File: config.mk
export PLATFORM = ihp-sg13g2
export DESIGN_NAME = fifo_enq_rr_arbiter
export DESIGN_NICKNAME = d
export VERILOG_FILES = /design/src/rtl/arb_pkg.sv /design/src/rtl/rr_priority_pick.sv /design/src/rtl/fifo_enq_rr_arbiter.sv
export SDC_FILE = /design/constraint.sdc
export NUM_CORES = 1
export LEC_CHECK = 0
export BUFFER_PORTS_ARGS = -buffer_cell sg13g2_buf_2
export CAP_MARGIN = 20
export CORE_ASPECT_RATIO = 1.2
export CORE_MARGIN = 35
export CORE_UTILIZATION = 43
export DETAILED_ROUTE_END_ITERATION = 10
export PLACE_DENSITY = 0.83
export SYNTH_ARGS = -nofsm -noshare
export SYNTH_HDL_FRONTEND = slang
export SYNTH_SLANG_ARGS = --single-unit
export TNS_END_PERCENT = 1
File: constraint.sdc
create_clock -name clk -period 2.15 [get_ports clk]
set_clock_uncertainty 0.05 [all_clocks]
set_input_delay 0.3225 -clock clk [delete_from_list [all_inputs] [get_ports clk]]
set_output_delay 0.3225 -clock clk [all_outputs]
set_load 0.01 [all_outputs]
File: src/rtl/arb_pkg.sv
// Shared types and constants for the round-robin FIFO enqueue arbiter.
// Holds the arbiter state encoding, index/counter widths and the saturating increment helper.
package arb_pkg;

    typedef enum logic [1:0] {
        IDLE  = 2'd0,
        HOLD  = 2'd1,
        BURST = 2'd2
    } arb_state_t;

    localparam int REQ_IDX_W      = 3;
    localparam int PERF_CTR_WIDTH = 16;
    localparam int BEAT_CTR_WIDTH = 5;

    // Wide enough for the largest supported requester count (8).
    typedef logic [REQ_IDX_W-1:0] req_idx_t;

    function automatic logic [PERF_CTR_WIDTH-1:0] sat_inc(input logic [PERF_CTR_WIDTH-1:0] v);
        return (v == {PERF_CTR_WIDTH{1'b1}}) ? v : v + 16'd1;
    endfunction

endpackage

File: src/rtl/rr_priority_pick.sv
// Circular first-set finder: returns the first asserted request at or after start,
// wrapping modulo NUM_REQ (NUM_REQ must be a power of two).
module rr_priority_pick
    import arb_pkg::*;
#(
    parameter int NUM_REQ = 4,
    parameter int IDX_W   = $clog2(NUM_REQ)
) (
    input  logic [NUM_REQ-1:0] req,
    input  logic [IDX_W-1:0]   start,
    output logic               found,
    output logic [IDX_W-1:0]   idx
);

    logic [NUM_REQ-1:0] rot_s;
    logic [IDX_W-1:0]   off_s;

    // Rotate so start lands at bit 0, take the lowest set bit, then rotate the index back.
    always_comb begin
        rot_s = '0;
        off_s = '0;
        for (int i = 0; i < NUM_REQ; i++) begin
            rot_s[i] = req[start + IDX_W'(i)];
        end
        for (int i = NUM_REQ - 1; i >= 0; i--) begin
            off_s = rot_s[i] ? IDX_W'(i) : off_s;
        end
        found = |rot_s;
        idx   = start + off_s;
    end

endmodule

File: src/rtl/fifo_enq_rr_arbiter.sv
// Round-robin arbiter sharing one FIFO enqueue port among NUM_REQ requesters, with
// stall-hold and burst-lock. Define ARB_PERF_CTR_EN to add per-requester beat counters.
module fifo_enq_rr_arbiter
    import arb_pkg::*;
#(
    parameter int NUM_REQ    = 4,
    parameter int DATA_WIDTH = 32,
    parameter int BURST_LEN  = 1
) (
    input  logic                                    clk,
    input  logic                                    rst_aL,
    input  logic [NUM_REQ-1:0]                      req_valid,
    input  logic [NUM_REQ-1:0][DATA_WIDTH-1:0]      req_data,
    output logic [NUM_REQ-1:0]                      req_ready,
    input  logic                                    fifo_ready_enq,
    output logic                                    fifo_valid_enq,
    output logic [DATA_WIDTH-1:0]                   fifo_data_enq,
    output logic [$clog2(NUM_REQ)-1:0]              grant_id
`ifdef ARB_PERF_CTR_EN
    ,
    output logic [NUM_REQ*PERF_CTR_WIDTH-1:0]       perf_grant_cnt
`endif
);

    localparam int IDX_W = $clog2(NUM_REQ);

    arb_state_t                state_q, state_d;
    logic [IDX_W-1:0]          rr_ptr_q, rr_ptr_d;
    logic [IDX_W-1:0]          owner_q, owner_d;
    logic [BEAT_CTR_WIDTH-1:0] beat_ctr_q, beat_ctr_d;

    logic             any_valid_s;
    logic             hs_s;
    logic             owner_valid_s;
    logic             release_s;
    logic             new_beat_s;
    logic [IDX_W-1:0] scan_start_s;
    logic             pick_found_s;
    logic [IDX_W-1:0] pick_idx_s;
    logic [IDX_W-1:0] grant_s;

    assign any_valid_s    = |req_valid;
    assign hs_s           = any_valid_s & fifo_ready_enq;
    assign fifo_valid_enq = any_valid_s;

    // A burst owner that drops valid releases immediately; the scan then restarts past it.
    always_comb begin
        owner_valid_s = req_valid[owner_q];
        release_s     = (state_q == BURST) && !owner_valid_s;
        scan_start_s  = release_s ? (owner_q + IDX_W'(1)) : rr_ptr_q;
    end

    rr_priority_pick #(
        .NUM_REQ (NUM_REQ),
        .IDX_W   (IDX_W)
    ) u_pick (
        .req   (req_valid),
        .start (scan_start_s),
        .found (pick_found_s),
        .idx   (pick_idx_s)
    );

    // Grant selection: HOLD freezes the owner, BURST prefers it while it stays valid.
    always_comb begin
        grant_s = '0;
        case (state_q)
            IDLE:    grant_s = pick_found_s ? pick_idx_s : '0;
            HOLD:    grant_s = owner_q;
            BURST:   grant_s = owner_valid_s ? owner_q : (pick_found_s ? pick_idx_s : '0);
            default: grant_s = '0;
        endcase
    end

    // Handshake-facing outputs.
    always_comb begin
        req_ready = '0;
        if (hs_s) begin
            req_ready[grant_s] = 1'b1;
        end else begin
            req_ready = '0;
        end
        grant_id      = any_valid_s ? grant_s : '0;
        fifo_data_enq = req_data[grant_s];
    end

    // Next-state logic; new_beat_s marks the first accepted beat of a fresh grant.
    always_comb begin
        state_d    = state_q;
        rr_ptr_d   = rr_ptr_q;
        owner_d    = owner_q;
        beat_ctr_d = beat_ctr_q;
        new_beat_s = 1'b0;
        case (state_q)
            IDLE: begin
                if (hs_s) begin
                    new_beat_s = 1'b1;
                end else if (any_valid_s) begin
                    owner_d = grant_s;
                    state_d = HOLD;
                end else begin
                    state_d = IDLE;
                end
            end
            HOLD: begin
                if (hs_s) begin
                    new_beat_s = 1'b1;
                end else begin
                    state_d = HOLD;
                end
            end
            BURST: begin
                if (owner_valid_s) begin
                    if (!hs_s) begin
                        state_d = BURST;
                    end else if (beat_ctr_q == BEAT_CTR_WIDTH'(BURST_LEN - 1)) begin
                        rr_ptr_d   = owner_q + IDX_W'(1);
                        beat_ctr_d = '0;
                        state_d    = IDLE;
                    end else begin
                        beat_ctr_d = beat_ctr_q + BEAT_CTR_WIDTH'(1);
                    end
                end else begin
                    rr_ptr_d   = owner_q + IDX_W'(1);
                    beat_ctr_d = '0;
                    if (hs_s) begin
                        new_beat_s = 1'b1;
                    end else if (any_valid_s) begin
                        owner_d = grant_s;
                        state_d = HOLD;
                    end else begin
                        state_d = IDLE;
                    end
                end
            end
            default: begin
                state_d = IDLE;
            end
        endcase

        if (new_beat_s && (BURST_LEN == 1)) begin
            rr_ptr_d = grant_s + IDX_W'(1);
            state_d  = IDLE;
        end else if (new_beat_s) begin
            owner_d    = grant_s;
            beat_ctr_d = BEAT_CTR_WIDTH'(1);
            state_d    = BURST;
        end else begin
            owner_d = owner_d;
        end
    end

    // Arbitration state registers.
    always_ff @(posedge clk) begin
        if (!rst_aL) begin
            state_q    <= IDLE;
            rr_ptr_q   <= '0;
            owner_q    <= '0;
            beat_ctr_q <= '0;
        end else begin
            state_q    <= state_d;
            rr_ptr_q   <= rr_ptr_d;
            owner_q    <= owner_d;
            beat_ctr_q <= beat_ctr_d;
        end
    end

`ifdef ARB_PERF_CTR_EN
    logic [NUM_REQ-1:0][PERF_CTR_WIDTH-1:0] perf_cnt_q, perf_cnt_d;

    // Saturating accepted-beat count per requester.
    always_comb begin
        perf_cnt_d = perf_cnt_q;
        for (int i = 0; i < NUM_REQ; i++) begin
            if (hs_s && (grant_s == IDX_W'(i))) begin
                perf_cnt_d[i] = sat_inc(perf_cnt_q[i]);
            end else begin
                perf_cnt_d[i] = perf_cnt_q[i];
            end
        end
    end

    // Performance counter registers.
    always_ff @(posedge clk) begin
        if (!rst_aL) begin
            perf_cnt_q <= '0;
        end else begin
            perf_cnt_q <= perf_cnt_d;
        end
    end

    assign perf_grant_cnt = perf_cnt_q;
`endif

endmodule

### After elaboration in Yosys (flattened, before gate mapping)

Index checks and enable logic that the tools add are counted.

* register bits: 11
* input bits: 135
* output and inout port bits: 39
* logic and storage cells: 89

* add/subtract/negate cells: 7
* magnitude comparators: 7
* equality and inequality tests: 8
* muxes and demuxes: 46
* bitwise operators: 2
* reductions and logical operators: 15

Operators with widths (count)
* 32-bit binary-select mux with 2-bit select: 1
* 2-bit two-way mux: 21
* 32-bit two-way mux: 1
* 2-bit by 3-bit < comparator with 1-bit output, second input constant: 6
* 5-bit two-way mux: 3
* 2-bit one-hot mux with 3 select lines: 2
* 1-bit binary-select mux with 2-bit select: 5
* 1-bit two-way mux: 9
* 4-bit OR reduction: 2
* 2-bit by 1-bit adder with 2-bit output, second input constant: 3
* 2-bit inequality test, second input constant: 3
* 2-bit AND reduction: 3
* 5-bit by 1-bit adder with 5-bit output, second input constant: 1
* 5-bit zero test: 1
* 2-bit adder, second input constant: 2
* 4-bit two-way mux: 1
* 4-bit by 3-bit inequality test with 1-bit output, second input constant: 1
* 2-bit one-hot mux with 2 select lines: 1
* 2-bit nonzero test: 2
* 2-bit OR reduction: 2
* 3-bit by 1-bit inequality test with 1-bit output, second input constant: 1
* 3-bit by 2-bit inequality test with 1-bit output, second input constant: 1
* 3-bit AND reduction: 1
* 2-bit adder: 1
* other kinds (10): 11

### Longest topological paths before layout

Gate-level depths: netlist of run 1.

* word-level depth: 21
* mapped depth: 12
* gate-level depth less buffers: 8

### By module

A second synthesis of run 1 with hierarchy kept.

* cell total of the unflattened synthesis: 161
* area total of the unflattened synthesis: 3120.7 sq um

Modules (own cells, without submodules)
* fifo_enq_rr_arbiter: times used 1, cells an instance 144, area an instance 2952.0 sq um, sequential area each 538.9 sq um
* rr_priority_pick: times used 1, cells an instance 17, area an instance 168.7 sq um, sequential area each 0.0 sq um

### Worst setup path before layout of run 1

Ideal clock, no wire load.

* path type: register to output
* start: register owner_q[0]
* end: output fifo_data_enq[0]
* arrival time: 1.647 ns
* required time: 1.778 ns
* path slack: 0.131 ns
* cell stages (with the launch flop): 12
* buffers on the path: 3
* path through: dfrbpq_1 buf_16 mux2_2 mux2_1 nor3_1 or4_1 a221oi_1 nand3_1 nand2_2 buf_8 buf_16 mux4_1

* word-level cells in the longest chain between the ends: 18
* elaborated cells on any way between the ends: 28
* classes of those cells: 5 x add/sub; 20 x mux; 3 x reduce/logical

Ends and longest elaborated chain
* start, declared: line fifo_enq_rr_arbiter.sv:29 `logic [IDX_W-1:0] owner_q, owner_d;`
* start signal, assigned: line fifo_enq_rr_arbiter.sv:162 `owner_q <= owner_d;`
* 1-bit binary-select mux with 2-bit select: line fifo_enq_rr_arbiter.sv:48 `owner_valid_s = req_valid[owner_q];`
* 1-bit two-way mux (not written as such): line fifo_enq_rr_arbiter.sv:48
* 1-bit zero test: line fifo_enq_rr_arbiter.sv:49 `release_s = (state_q == BURST) && !owner_valid_s;`
* 1-bit logical AND: line fifo_enq_rr_arbiter.sv:49
* 2-bit two-way mux: line fifo_enq_rr_arbiter.sv:50 `scan_start_s = release_s ? (owner_q + IDX_W'(1)) : rr_ptr_q;`
* 2-bit adder: line rr_priority_pick.sv:23 `rot_s[i] = req[start + IDX_W'(i)];`
* 1-bit binary-select mux with 2-bit select: line rr_priority_pick.sv:23
* 1-bit two-way mux (not written as such): line rr_priority_pick.sv:23
* 2-bit two-way mux (4 in series): line rr_priority_pick.sv:26 `off_s = rot_s[i] ? IDX_W'(i) : off_s;`
* 2-bit adder: line rr_priority_pick.sv:29 `idx = start + off_s;`
* 2-bit two-way mux: line fifo_enq_rr_arbiter.sv:67, fifo_enq_rr_arbiter.sv:69
* 2-bit two-way mux: line fifo_enq_rr_arbiter.sv:69 `BURST: grant_s = owner_valid_s ? owner_q : (pick_found_s ? pick_idx_s : '0);`
* 2-bit one-hot mux with 3 select lines *: line fifo_enq_rr_arbiter.sv:66 `case (state_q)`
* 32-bit binary-select mux with 2-bit select *: line fifo_enq_rr_arbiter.sv:83 `fifo_data_enq = req_data[grant_s];`
* 32-bit two-way mux (not written as such) *: line fifo_enq_rr_arbiter.sv:83
* end, declared: line fifo_enq_rr_arbiter.sv:17 `output logic [DATA_WIDTH-1:0] fifo_data_enq,`

Mark *: on every way between the ends. The rest lies on a longest branch, timed or not. The select of a mux whose other input is x is not followed.

### Worst setup path in the final report of run 1

* start: register owner_q[0]
* end: output fifo_data_enq[9]

The elaborated chain is that of the path after synthesis.

==> results.txt, run 1 <==
Crit path from: owner_q[0]
Type of the most critical hold path: flip-flop to flip-flop
Net switching power: 0.403 mW
Final Routed Wirelength: 17,000 µm
Register clock-pin slew on the reported worst setup and hold paths: 0.04 ns
Number of iterations in the first detailed-routing pass: 4
Count leader, synth: sg13g2_mux4_1
Crit path kind: flip-flop to output port
Cell area after technology mapping: 3410 µm²
Mean cell area of the mapped netlist: 18.0 µm²
Core area: 7670 µm²
Leftover overflow at the end of global routing: 0
Global-route wire length before repair: 22,400 µm
Number of max-cap violations: 0
Die W: 151 µm
Number of nets in the layout: 541
Post-route worst setup slack: -0.111 ns
Kind of launch point of the worst setup path: flip-flop
Hold-fix buffers at CTS: 0
Part of the total power dissipated in combinational logic: 69.5%
Post-DP Area: 5100 µm²
Static leakage power: 187 nW
Largest cells by area after synthesis: sg13g2_mux4_1 (37%), sg13g2_dfrbpq_1 (16%), sg13g2_buf_16 (5.3%)
Kind of capture point of the worst setup path: output port
Antenna Cells: 0
Worst slew margin relative to its limit: 90.2%
Antenna violation net count after detailed routing: 0
Worst setup slack for register-to-register paths: 0.28 ns
Max-fanout violation count: 0
Standard-cell rows: 25
Endpoint arrival time on the critical path: 1.89 ns
Power per standard cell area: 238 nW/µm²
Initial antenna violation count: 0
Worst-Margin Slew: 0.246 ns
Min Tclk post-route: 2.26 ns
Amount of wire on Metal3 after detailed routing: 5330 µm
Yosys cell types: 36
Slowest library cell on the worst path: sg13g2_mux4_1
Finished Core Util: 70.2%
Worst hold slack across all endpoints: 0.291 ns
Post-synthesis cell type with the largest combined area: sg13g2_mux4_1
Post-detailed-route wirelength per cell: 41.9 µm
Worst Path Required: 1.78 ns
Synthesis-to-layout area growth: 57.7%
Endpoint of the worst hold path: beat_ctr_q[4]
Overall via count from detail_route: 2,537
Number of global-route vias before repair: 2,413
Final cell count without fillers: 405
Number of fillers in the final layout: 378
DR WL Metal4: 1400 µm
Clock latency reported for the late side of the worst-skew pair: 0.17 ns
RSZ-0062 raised after global routing: yes
Inserted Clock Buffers: 3
Largest delay contributor family on the critical path: multiplexers
Top Metal Used: Metal4
Cells on Worst Hold Path: 2
Final total negative setup slack: -2.90 ns
Pre-CTS worst setup slack: -0.0763 ns
Buf/Inv on CP: 4
Peak per-stage delay on the critical path: 0.30 ns
Flops & latches, synth: 11
IR Drop Worst-Case VDD: 0.00155 V
Most frequent cells after synthesis: sg13g2_mux4_1 (33), sg13g2_a21oi_1 (15), sg13g2_nand2_1 (15), sg13g2_o21ai_1 (15), sg13g2_dfrbpq_1 (11)
Max-slew violation count: 0
Placed Cells incl. Taps: 390
GRT Util Overall: 8.41%
Ports placed on the boundary: 174
Cell-internal power: 0.876 mW
Crit Reg-Reg Startpoint: owner_q[0]
Proportion of layout cells with a drive suffix above 1: 51.9%
Final cell area excluding filler cells: 5380 µm²
Largest buffer count on any clock path: 2
Portion of synthesized cell area occupied by the leading cell type: 36.8%
Cell count after synthesis: 190
CP most frequent cell: sg13g2_buf_2
Pin count of the biggest net entering global routing: 9
Top FF cell, synth: sg13g2_dfrbpq_1
Maximum fanout encountered on the critical timing path: 8
Final critical-path share of the clock period: 105%
Number of warnings reported in the yosys synthesis log: 1
Cell-by-cell listing of the critical path: mux4_1, o21ai_1, nand3_1, a221oi_1, buf_2, nand3_1, nand2_2, buf_2, buf_8, mux4_1, buf_2
CTS H-tree depth: 1
Switching power share of the total: 31.5%
Sequential Power Share: 23.2%
Hold Violations, Final: 0
Proportion of synthesized chip area in sequential cells: 15.8%
Failing checks: negative setup slack
Startpoint of the worst hold path: beat_ctr_q[4]
Initial Util: 44.5%
Post-DR vias/cell: 6.26
Area of the die: 25,400 µm²
Final Setup Violations: 37
Top achievable clock speed: 0.442 GHz
Number of buffers inserted by port buffering: 173
Result of the run: finished with violations
Part of the power in the clock network: 7.3%
Routability-driven placement congestion ratio: 0.604
Buffer cell driving the clock tree root: sg13g2_buf_4
DRC Markers: 0
Clock Sinks: 11
Overall power: 1.28 mW
Number of tap cells added at floorplan: 0
Depth of the most critical reg-to-reg path: 11
Clock tree from TritonCTS: done
Metal2 Routed Length: 10,200 µm
Capture point of the worst reg-to-reg path: rr_ptr_q[1]
Die span in y: 168 µm
Dpl hpwl: 15,400 µm
Iteration-0 DRC count of the detailed router: 212
## registers in the layout, summed over array words and instances (netlist names)
| name | flops |
|---|---|
| beat_ctr_q | 5 |
| owner_q | 2 |
| rr_ptr_q | 2 |
| state_q | 2 |
## layer usage
layer   up-vias  track usage [%]
Metal2     1180             25.3
Metal5        -                0
Metal4        0            0.829
Metal3      152             9.44
Metal1     1205                -
## worst max-delay path by stage
stage	endpoint	cells after the start
final	fifo_data_enq[9]	11
after global placement	fifo_data_enq[24]	10
after global routing	fifo_data_enq[9]	11
after CTS	req_ready[0]	11
after detailed placement	fifo_data_enq[20]	10
after floorplan	fifo_data_enq[0]	11
## placed cells by master, fill, tap and decap left out, drive strengths merged
| master | netlist | layout |
|---|---|---|
| and2 | 4 | 4 |
| nor2 | 10 | 10 |
| or4 | 4 | 4 |
| o21ai | 15 | 15 |
| nor4 | 1 | 1 |
| nor3 | 8 | 8 |
| nor2b | 5 | 5 |
| buf | 13 | 217 |
| or3 | 1 | 1 |
| dfrbpq | 11 | 11 |
| a22oi | 3 | 3 |
| nand2b | 6 | 6 |
| a221oi | 2 | 2 |
| tiehi | 1 | 11 |
| inv | 10 | 11 |
| xnor2 | 1 | 1 |
| xor2 | 3 | 3 |
| and3 | 2 | 2 |
| a21o | 2 | 2 |
| a21oi | 15 | 15 |
| nand3 | 10 | 10 |
| nand4 | 4 | 4 |
| or2 | 4 | 4 |
| mux2 | 5 | 5 |
| nand2 | 16 | 16 |
| mux4 | 33 | 33 |
| nand3b | 1 | 1 |
## power by group through the flow
stage                     logic, mW  clock network, mW  registers, mW
after floorplan               0.529                  0          0.298
after global placement        0.816                  0          0.298
after detailed placement      0.837                  0          0.298
after CTS                     0.880             0.0970          0.295
after global routing          0.937              0.105          0.297
final                         0.889             0.0940          0.296
## cells by family (layout without fill, tap and decap cells)
family | Yosys count | after routing | synth area share [%]
AND/OR/NAND/NOR | 76 | 76 | 20.5
flip-flops | 11 | 11 | 15.8
XOR/XNOR | 4 | 4 | 1.70
multiplexers | 38 | 38 | 39.7
other | 1 | 11 | 0.213
buffers and inverters | 23 | 228 | 11.6
AO/OA/AOI/OAI | 37 | 37 | 10.5
## final cells by class
type	instances	area [µm²]	share of cell area, %
repair buffers	214	2160	40.2
clock buffers	3	43.5	0.809
flip-flops and latches	11	543	10.1
multi-input cells	155	2490	46.3
tie cells	11	79.8	1.48
clock inverters	1	5.44	0.101
inverters	10	56.2	1.04
## worst min-delay path: cells and delay by family, from the launching register on
family	cells	cell delay (ns)
xor+xnor	1	0.09
flops	1	0.19
simple gates	1	0.03
## repair_timing
item,CTS,global route
resized for setup,11,9
endpoints found under the setup margin,34,38
setup buffers,8,4
pin swaps,6,2
cloned,0,0
Note: power is estimated with default switching activity, not from simulation.
==> inputs of run 2 (changes only) <==
==> constraint.sdc (replaced) <==
create_clock -name clk -period 2.15 [get_ports clk]
set_clock_uncertainty 0.05 [all_clocks]
set_input_delay 0.43 -clock clk [delete_from_list [all_inputs] [get_ports clk]]
set_output_delay 0.43 -clock clk [all_outputs]
set_load 0.01 [all_outputs]
==> run 2 against run 1 <==
Effect of this change: the flow still finishes with violations (negative setup slack); count of clock-buffer cells in the layout stayed put; register-to-register slack better by 0.15 ns; final cell count rose by 3.2%.
==> results.txt, run 2 (same netlist as run 1, synthesis figures left out) <==
Die W: 151 µm
Slowest library cell on the worst path: sg13g2_a221oi_1
Area of the die: 25,400 µm²
Number of max-cap violations: 0
Maximum fanout encountered on the critical timing path: 8
Number of global-route vias before repair: 2,510
Post-route worst setup slack: -0.326 ns
Final Setup Violations: 38
Depth of the most critical reg-to-reg path: 10
Buffer cell driving the clock tree root: sg13g2_buf_4
Register with the most flip-flops: beat_ctr_q
Number of nets in the layout: 554
Pin count of the biggest net entering global routing: 9
FF+latch area: 541 µm²
Max-slew violation count: 0
Finished Core Util: 72.8%
Final critical-path share of the clock period: 115%
Antenna violation net count after detailed routing: 0
Initial Util: 44.5%
Min Tclk post-route: 2.48 ns
Capture point of the worst reg-to-reg path: rr_ptr_q[1]
Core area: 7670 µm²
Number of tap cells added at floorplan: 0
Power per standard cell area: 237 nW/µm²
Global-route wire length before repair: 23,400 µm
Kind of capture point of the worst setup path: output port
Synthesis-to-layout area growth: 63.4%
Initial antenna violation count: 0
Static leakage power: 184 nW
Post-DP Area: 5170 µm²
CTS H-tree depth: 1
Final cell area excluding filler cells: 5580 µm²
Result of the run: finished with violations
Crit path from: req_valid[3]
Worst hold slack across all endpoints: 0.297 ns
IR Drop Worst-Case VDD: 0.00369 V
Iteration-0 DRC count of the detailed router: 294
Post-DR vias/cell: 6.38
Clock tree from TritonCTS: done
Proportion of layout cells with a drive suffix above 1: 48.8%
Kind of launch point of the worst setup path: primary input
Crit Reg-Reg Startpoint: owner_q[0]
Cells on Worst Hold Path: 2
Antenna Cells: 0
GRT Util Overall: 8.69%
Clock Sinks: 11
Standard-cell rows: 25
Worst-Margin Slew: 0.244 ns
Commonest cells after routing, fill and taps aside: sg13g2_buf_2 (170), sg13g2_buf_1 (37), sg13g2_mux4_1 (33), sg13g2_o21ai_1 (15)
Top achievable clock speed: 0.404 GHz
Worst Path Required: 1.67 ns
Endpoint of the worst hold path: beat_ctr_q[4]
Register clock-pin slew on the reported worst setup and hold paths: 0.04 ns
Flip-flop count of the largest register after layout: 5
Peak per-stage delay on the critical path: 0.27 ns
Post-detailed-route wirelength per cell: 41.9 µm
Overall via count from detail_route: 2,666
Type of the most critical hold path: flip-flop to flip-flop
Hold-fix buffers at CTS: 0
Dpl hpwl: 15,800 µm
Worst slew margin relative to its limit: 90.3%
Worst setup slack for register-to-register paths: 0.43 ns
Inserted Clock Buffers: 3
Endpoint arrival time on the critical path: 2.00 ns
Max-fanout violation count: 0
Die span in y: 168 µm
Number of iterations in the first detailed-routing pass: 4
RSZ-0062 raised after global routing: yes
Cell-by-cell listing of the critical path: buf_16, mux4_1, o21ai_1, nand3_1, a221oi_1, a21oi_1, nand2_2, buf_2, buf_8, mux4_1, buf_8
Pre-CTS worst setup slack: -0.314 ns
DRC Markers: 0
Clock latency reported for the late side of the worst-skew pair: 0.17 ns
Number of fillers in the final layout: 352
Most common cell after layout, fill and taps aside: sg13g2_buf_2
Hold Violations, Final: 0
Final total negative setup slack: -9.94 ns
Largest buffer count on any clock path: 2
Leftover overflow at the end of global routing: 0
Ports placed on the boundary: 174
Startpoint of the worst hold path: beat_ctr_q[4]
Crit path kind: primary input to output port
Final Routed Wirelength: 17,500 µm
Failing checks: negative setup slack
Routability-driven placement congestion ratio: 0.654
Number of buffers inserted by port buffering: 173
Area of combinational cells with multiple inputs: 2480 µm²
==> run 2: cell types whose count changed in the layout (fill, tap and decap cells not counted), sizes merged <==
| cell | previous run | this run |
|---|---|---|
| buf | 217 | 230 |
==> run 2: repair_timing <==
item / in CTS / in global routing
setup buffers: 4 / 6
gates resized for setup: 5 / 21
pin swaps: 3 / 5
endpoints found under the hold margin: 0 / 0
setup endpoints to repair: 38 / 38
==> run 2: worst max-delay path, delay by kind of cell <==
kind / cells / cell delay, ns
AO/OA/AOI/OAI: 3 / 0.60
buffers and inverters: 4 / 0.35
multiplexers: 2 / 0.40
AND/OR/NAND/NOR: 2 / 0.22
==> run 2: power by group <==
part,total (mW),switching [mW],internal (mW)
sequential,0.296,0.00782,0.288
clock,0.0968,0.0440,0.0527
combinational,0.931,0.370,0.560
==> run 2: layer usage <==
layer	vias up	wire [µm]	GRT usage, %	share of wire, %
Metal1	1233	-	-	-
Metal5	-	0	0	0
Metal2	1306	10200	24.4	58
Metal4	0	1170	0.639	6.7
Metal3	127	6180	11.2	35
==> run 2: how the worst max path moves through the flow <==
stage,cells after the start,endpoint
after global routing,11,fifo_data_enq[16]
after global placement,10,fifo_data_enq[11]
after CTS,10,fifo_data_enq[28]
after floorplan,10,fifo_data_enq[0]
after detailed placement,10,fifo_data_enq[23]
final,11,fifo_data_enq[16]
==> run 2: area by class of cell <==
cell class | instances | area share [%]
Tie cell | 11 | 1.43
Inverter | 10 | 1.01
Clock buffer | 3 | 0.781
Clock inverter | 1 | 0.0976
Multi-Input combinational cell | 155 | 44.4
Timing Repair Buffer | 227 | 42.6
Sequential cell | 11 | 9.69
==> run 2: metrics by stage <==
step,total power [mW],std cells
after floorplan,0.830,200
after global routing,1.39,418
after global placement,1.10,405
after detailed placement,1.12,405
after CTS,1.24,413
final,1.32,418
==> inputs of run 3 (changes only) <==
--- a/config.mk
+++ b/config.mk
@@ -9,10 +9,11 @@
 export CAP_MARGIN = 20
 export CORE_ASPECT_RATIO = 1.2
 export CORE_MARGIN = 35
-export CORE_UTILIZATION = 43
+export CORE_UTILIZATION = 42
 export DETAILED_ROUTE_END_ITERATION = 10
-export PLACE_DENSITY = 0.83
+export PLACE_DENSITY = 0.84
 export SYNTH_ARGS = -nofsm -noshare
 export SYNTH_HDL_FRONTEND = slang
+export SYNTH_HIERARCHICAL = 1
 export SYNTH_SLANG_ARGS = --single-unit
 export TNS_END_PERCENT = 1
==> run 3 against run 2 <==
Effect of this change: the run still ends with negative setup slack unresolved; sequential share of layout area increased by 0.91 points; fmax decreased by 10%; synthesized area decreased by 8.6%; die area decreased by 3.6%; synthesized cell count decreased by 15%; non-clock buffer count decreased by 6; critical path type unchanged.
==> results.txt, run 3 <==
Ports placed on the boundary: 174
Routability-driven placement congestion ratio: 0.680
Register clock-pin slew on the reported worst setup and hold paths: 0.04 ns
Worst Path Required: 1.67 ns
Post-DR vias/cell: 5.69
Number of nets in the layout: 519
CTS H-tree depth: 1
Max-fanout violation count: 0
Final Setup Violations: 40
Proportion of synthesized chip area in sequential cells: 17.3%
Flip-flop count of the largest register after layout: 5
Number of fillers in the final layout: 323
Peak per-stage delay on the critical path: 0.27 ns
Global-route wire length before repair: 20,500 µm
Yosys cell types: 32
Post-DP Area: 4970 µm²
Metal3 usage: 13.5%
Crit path kind: primary input to output port
Cell-by-cell listing of the critical path: buf_2, mux2_1, mux2_1, nor2_2, nor2_1, a21oi_2, nand2b_1, o21ai_1, a221oi_1, a221oi_1, or4_1, buf_8, buf_8, mux4_1, buf_2
Simple-Gate Fraction of Synth Area: 16.6%
Leftover overflow at the end of global routing: 0
Failing checks: negative setup slack
Kind of capture point of the worst setup path: output port
DRC Markers: 0
Final critical-path share of the clock period: 129%
Standard-cell rows: 24
Top FF cell, synth: sg13g2_dfrbpq_1
Final Routed Wirelength: 15,400 µm
Final cell area excluding filler cells: 5080 µm²
Endpoint arrival time on the critical path: 2.28 ns
Main combinational cell family by area after synthesis: multiplexers
Number of warnings reported in the yosys synthesis log: 4
Max-slew violation count: 0
Area of combinational cells with multiple inputs: 2260 µm²
Synthesis-to-layout area growth: 62.8%
Xor-xnor portion of the synthesized cell area: 1.86%
Clock latency reported for the late side of the worst-skew pair: 0.17 ns
Slowest library cell on the worst path: sg13g2_or4_1
Count leader, synth: sg13g2_mux4_1
Final total negative setup slack: -21.63 ns
Number of tap cells added at floorplan: 0
RSZ-0062 raised after global routing: yes
GRT busiest layer: Metal2
Cell area after technology mapping: 3120 µm²
Core area: 7100 µm²
Kind of launch point of the worst setup path: primary input
Commonest cells after routing, fill and taps aside: sg13g2_buf_2 (179), sg13g2_mux4_1 (32), sg13g2_buf_1 (30), sg13g2_nand2_1 (12)
Cell count after synthesis: 161
Dpl hpwl: 14,200 µm
Iteration-0 DRC count of the detailed router: 192
Die W: 149 µm
Min Tclk post-route: 2.76 ns
Number of buffers inserted by port buffering: 173
Worst-Margin Slew: 0.192 ns
Static leakage power: 173 nW
Multiplexer share of the synthesized area: 44.9%
Initial antenna violation count: 0
Result of the run: finished with violations
Initial Util: 44.0%
Number of max-cap violations: 0
Proportion of layout cells with a drive suffix above 1: 53.5%
Power per standard cell area: 215 nW/µm²
Register with the most flip-flops: beat_ctr_q
Worst slew margin relative to its limit: 92.3%
Post-detailed-route wirelength per cell: 40.3 µm
Inserted Clock Buffers: 3
Finished Core Util: 71.6%
Pin count of the biggest net entering global routing: 9
Hold Violations, Final: 0
Largest buffer count on any clock path: 2
Mean cell area of the mapped netlist: 19.4 µm²
Flops & latches, synth: 11
Die span in y: 164 µm
IR Drop Worst-Case VDD: 0.00194 V
Clock tree from TritonCTS: done
Largest cells by area after synthesis: sg13g2_mux4_1 (39%), sg13g2_dfrbpq_1 (17%), sg13g2_buf_16 (5.8%)
Complex-gate fraction of the synthesized area: 7.91%
Antenna Cells: 0
Portion of synthesized cell area occupied by the leading cell type: 39.1%
Clock Sinks: 11
Hold-fix buffers at CTS: 0
Type of the most critical hold path: flip-flop to flip-flop
Post-synthesis cell type with the largest combined area: sg13g2_mux4_1
FF+latch area: 539 µm²
Buffer cell driving the clock tree root: sg13g2_buf_4
Number of global-route vias before repair: 2,213
Overall via count from detail_route: 2,178
Top achievable clock speed: 0.362 GHz
Post-route worst setup slack: -0.614 ns
Maximum fanout encountered on the critical timing path: 6
GRT Metal2 Usage: 20.2%
Most frequent cells after synthesis: sg13g2_mux4_1 (32), sg13g2_nand2_1 (13), sg13g2_a21oi_1 (12), sg13g2_nor2_1 (12), sg13g2_dfrbpq_1 (11)
Most common cell after layout, fill and taps aside: sg13g2_buf_2
GR Util Metal4: 0.167%
Number of iterations in the first detailed-routing pass: 4
Area of the die: 24,400 µm²
GRT Util Overall: 8.30%
Antenna violation net count after detailed routing: 0
-- run 3: worst paths after layout --
path                                     endpoint  cells after the start  slack [ns]           from
worst max register to register         owner_q[0]                     16       -0.07     owner_q[1]
worst min-delay path                beat_ctr_q[2]                      2        0.29  beat_ctr_q[2]
worst min register to register      beat_ctr_q[2]                      2        0.29  beat_ctr_q[2]
worst max-delay path            fifo_data_enq[29]                     15       -0.61   req_valid[2]
-- run 3: logic make-up after synthesis --
kind of cell | count (synthesis)
AO/OA/AOI/OAI | 24
XOR/XNOR | 4
buffers and inverters | 22
flip-flops | 11
multiplexers | 42
other | 1
AND/OR/NAND/NOR | 57
-- run 3: worst max-delay path: cells and delay by family --
family / cells / cell delay (ns)
multiplexers: 3 / 0.48
buffers and inverters: 4 / 0.37
AO/OA/AOI/OAI: 4 / 0.48
AND/OR/NAND/NOR: 4 / 0.50
-- run 3: layout make-up --
cell class	count	area share, %
inverters	9	1.11
repair buffers	221	41.3
clock inverters	1	0.107
clock buffers	3	0.857
tie cells	11	1.57
flip-flops and latches	11	10.6
multi-input cells	127	44.5
-- run 3: repair_timing --
item | CTS | global route
endpoints found under the hold margin | 0 | 0
setup buffers | 0 | 2
gates resized for setup | 7 | 1
endpoints found under the setup margin | 40 | 42
pin swaps | 4 | 3
-- run 3: layer usage --
| metal | vias to the layer above | share of wire (%) | wire (µm) |
|---|---|---|---|
| Metal5 | - | 0.28 | 44 |
| Metal1 | 1108 | - | - |
| Metal4 | 2 | 3.9 | 607 |
| Metal2 | 979 | 50 | 7740 |
| Metal3 | 89 | 46 | 7050 |
-- run 3: metrics by stage --
step                setup slack, ns  std cells  hold slack [ns]  total power [mW]
floorplan                    -0.409        171            0.253             0.709
global placement             -0.469        377            0.272             0.966
detailed placement           -0.567        377            0.273             0.989
CTS                          -0.543        381            0.285              1.09
global route                 -0.752        383            0.305              1.14
finish                       -0.614        383            0.288              1.09
-- run 3: where the power goes --
part	total (mW)	internal, mW	switching [mW]
logic	0.709	0.426	0.283
registers	0.290	0.287	0.00335
clock network	0.0942	0.0526	0.0415
total	1.09	0.765	0.328
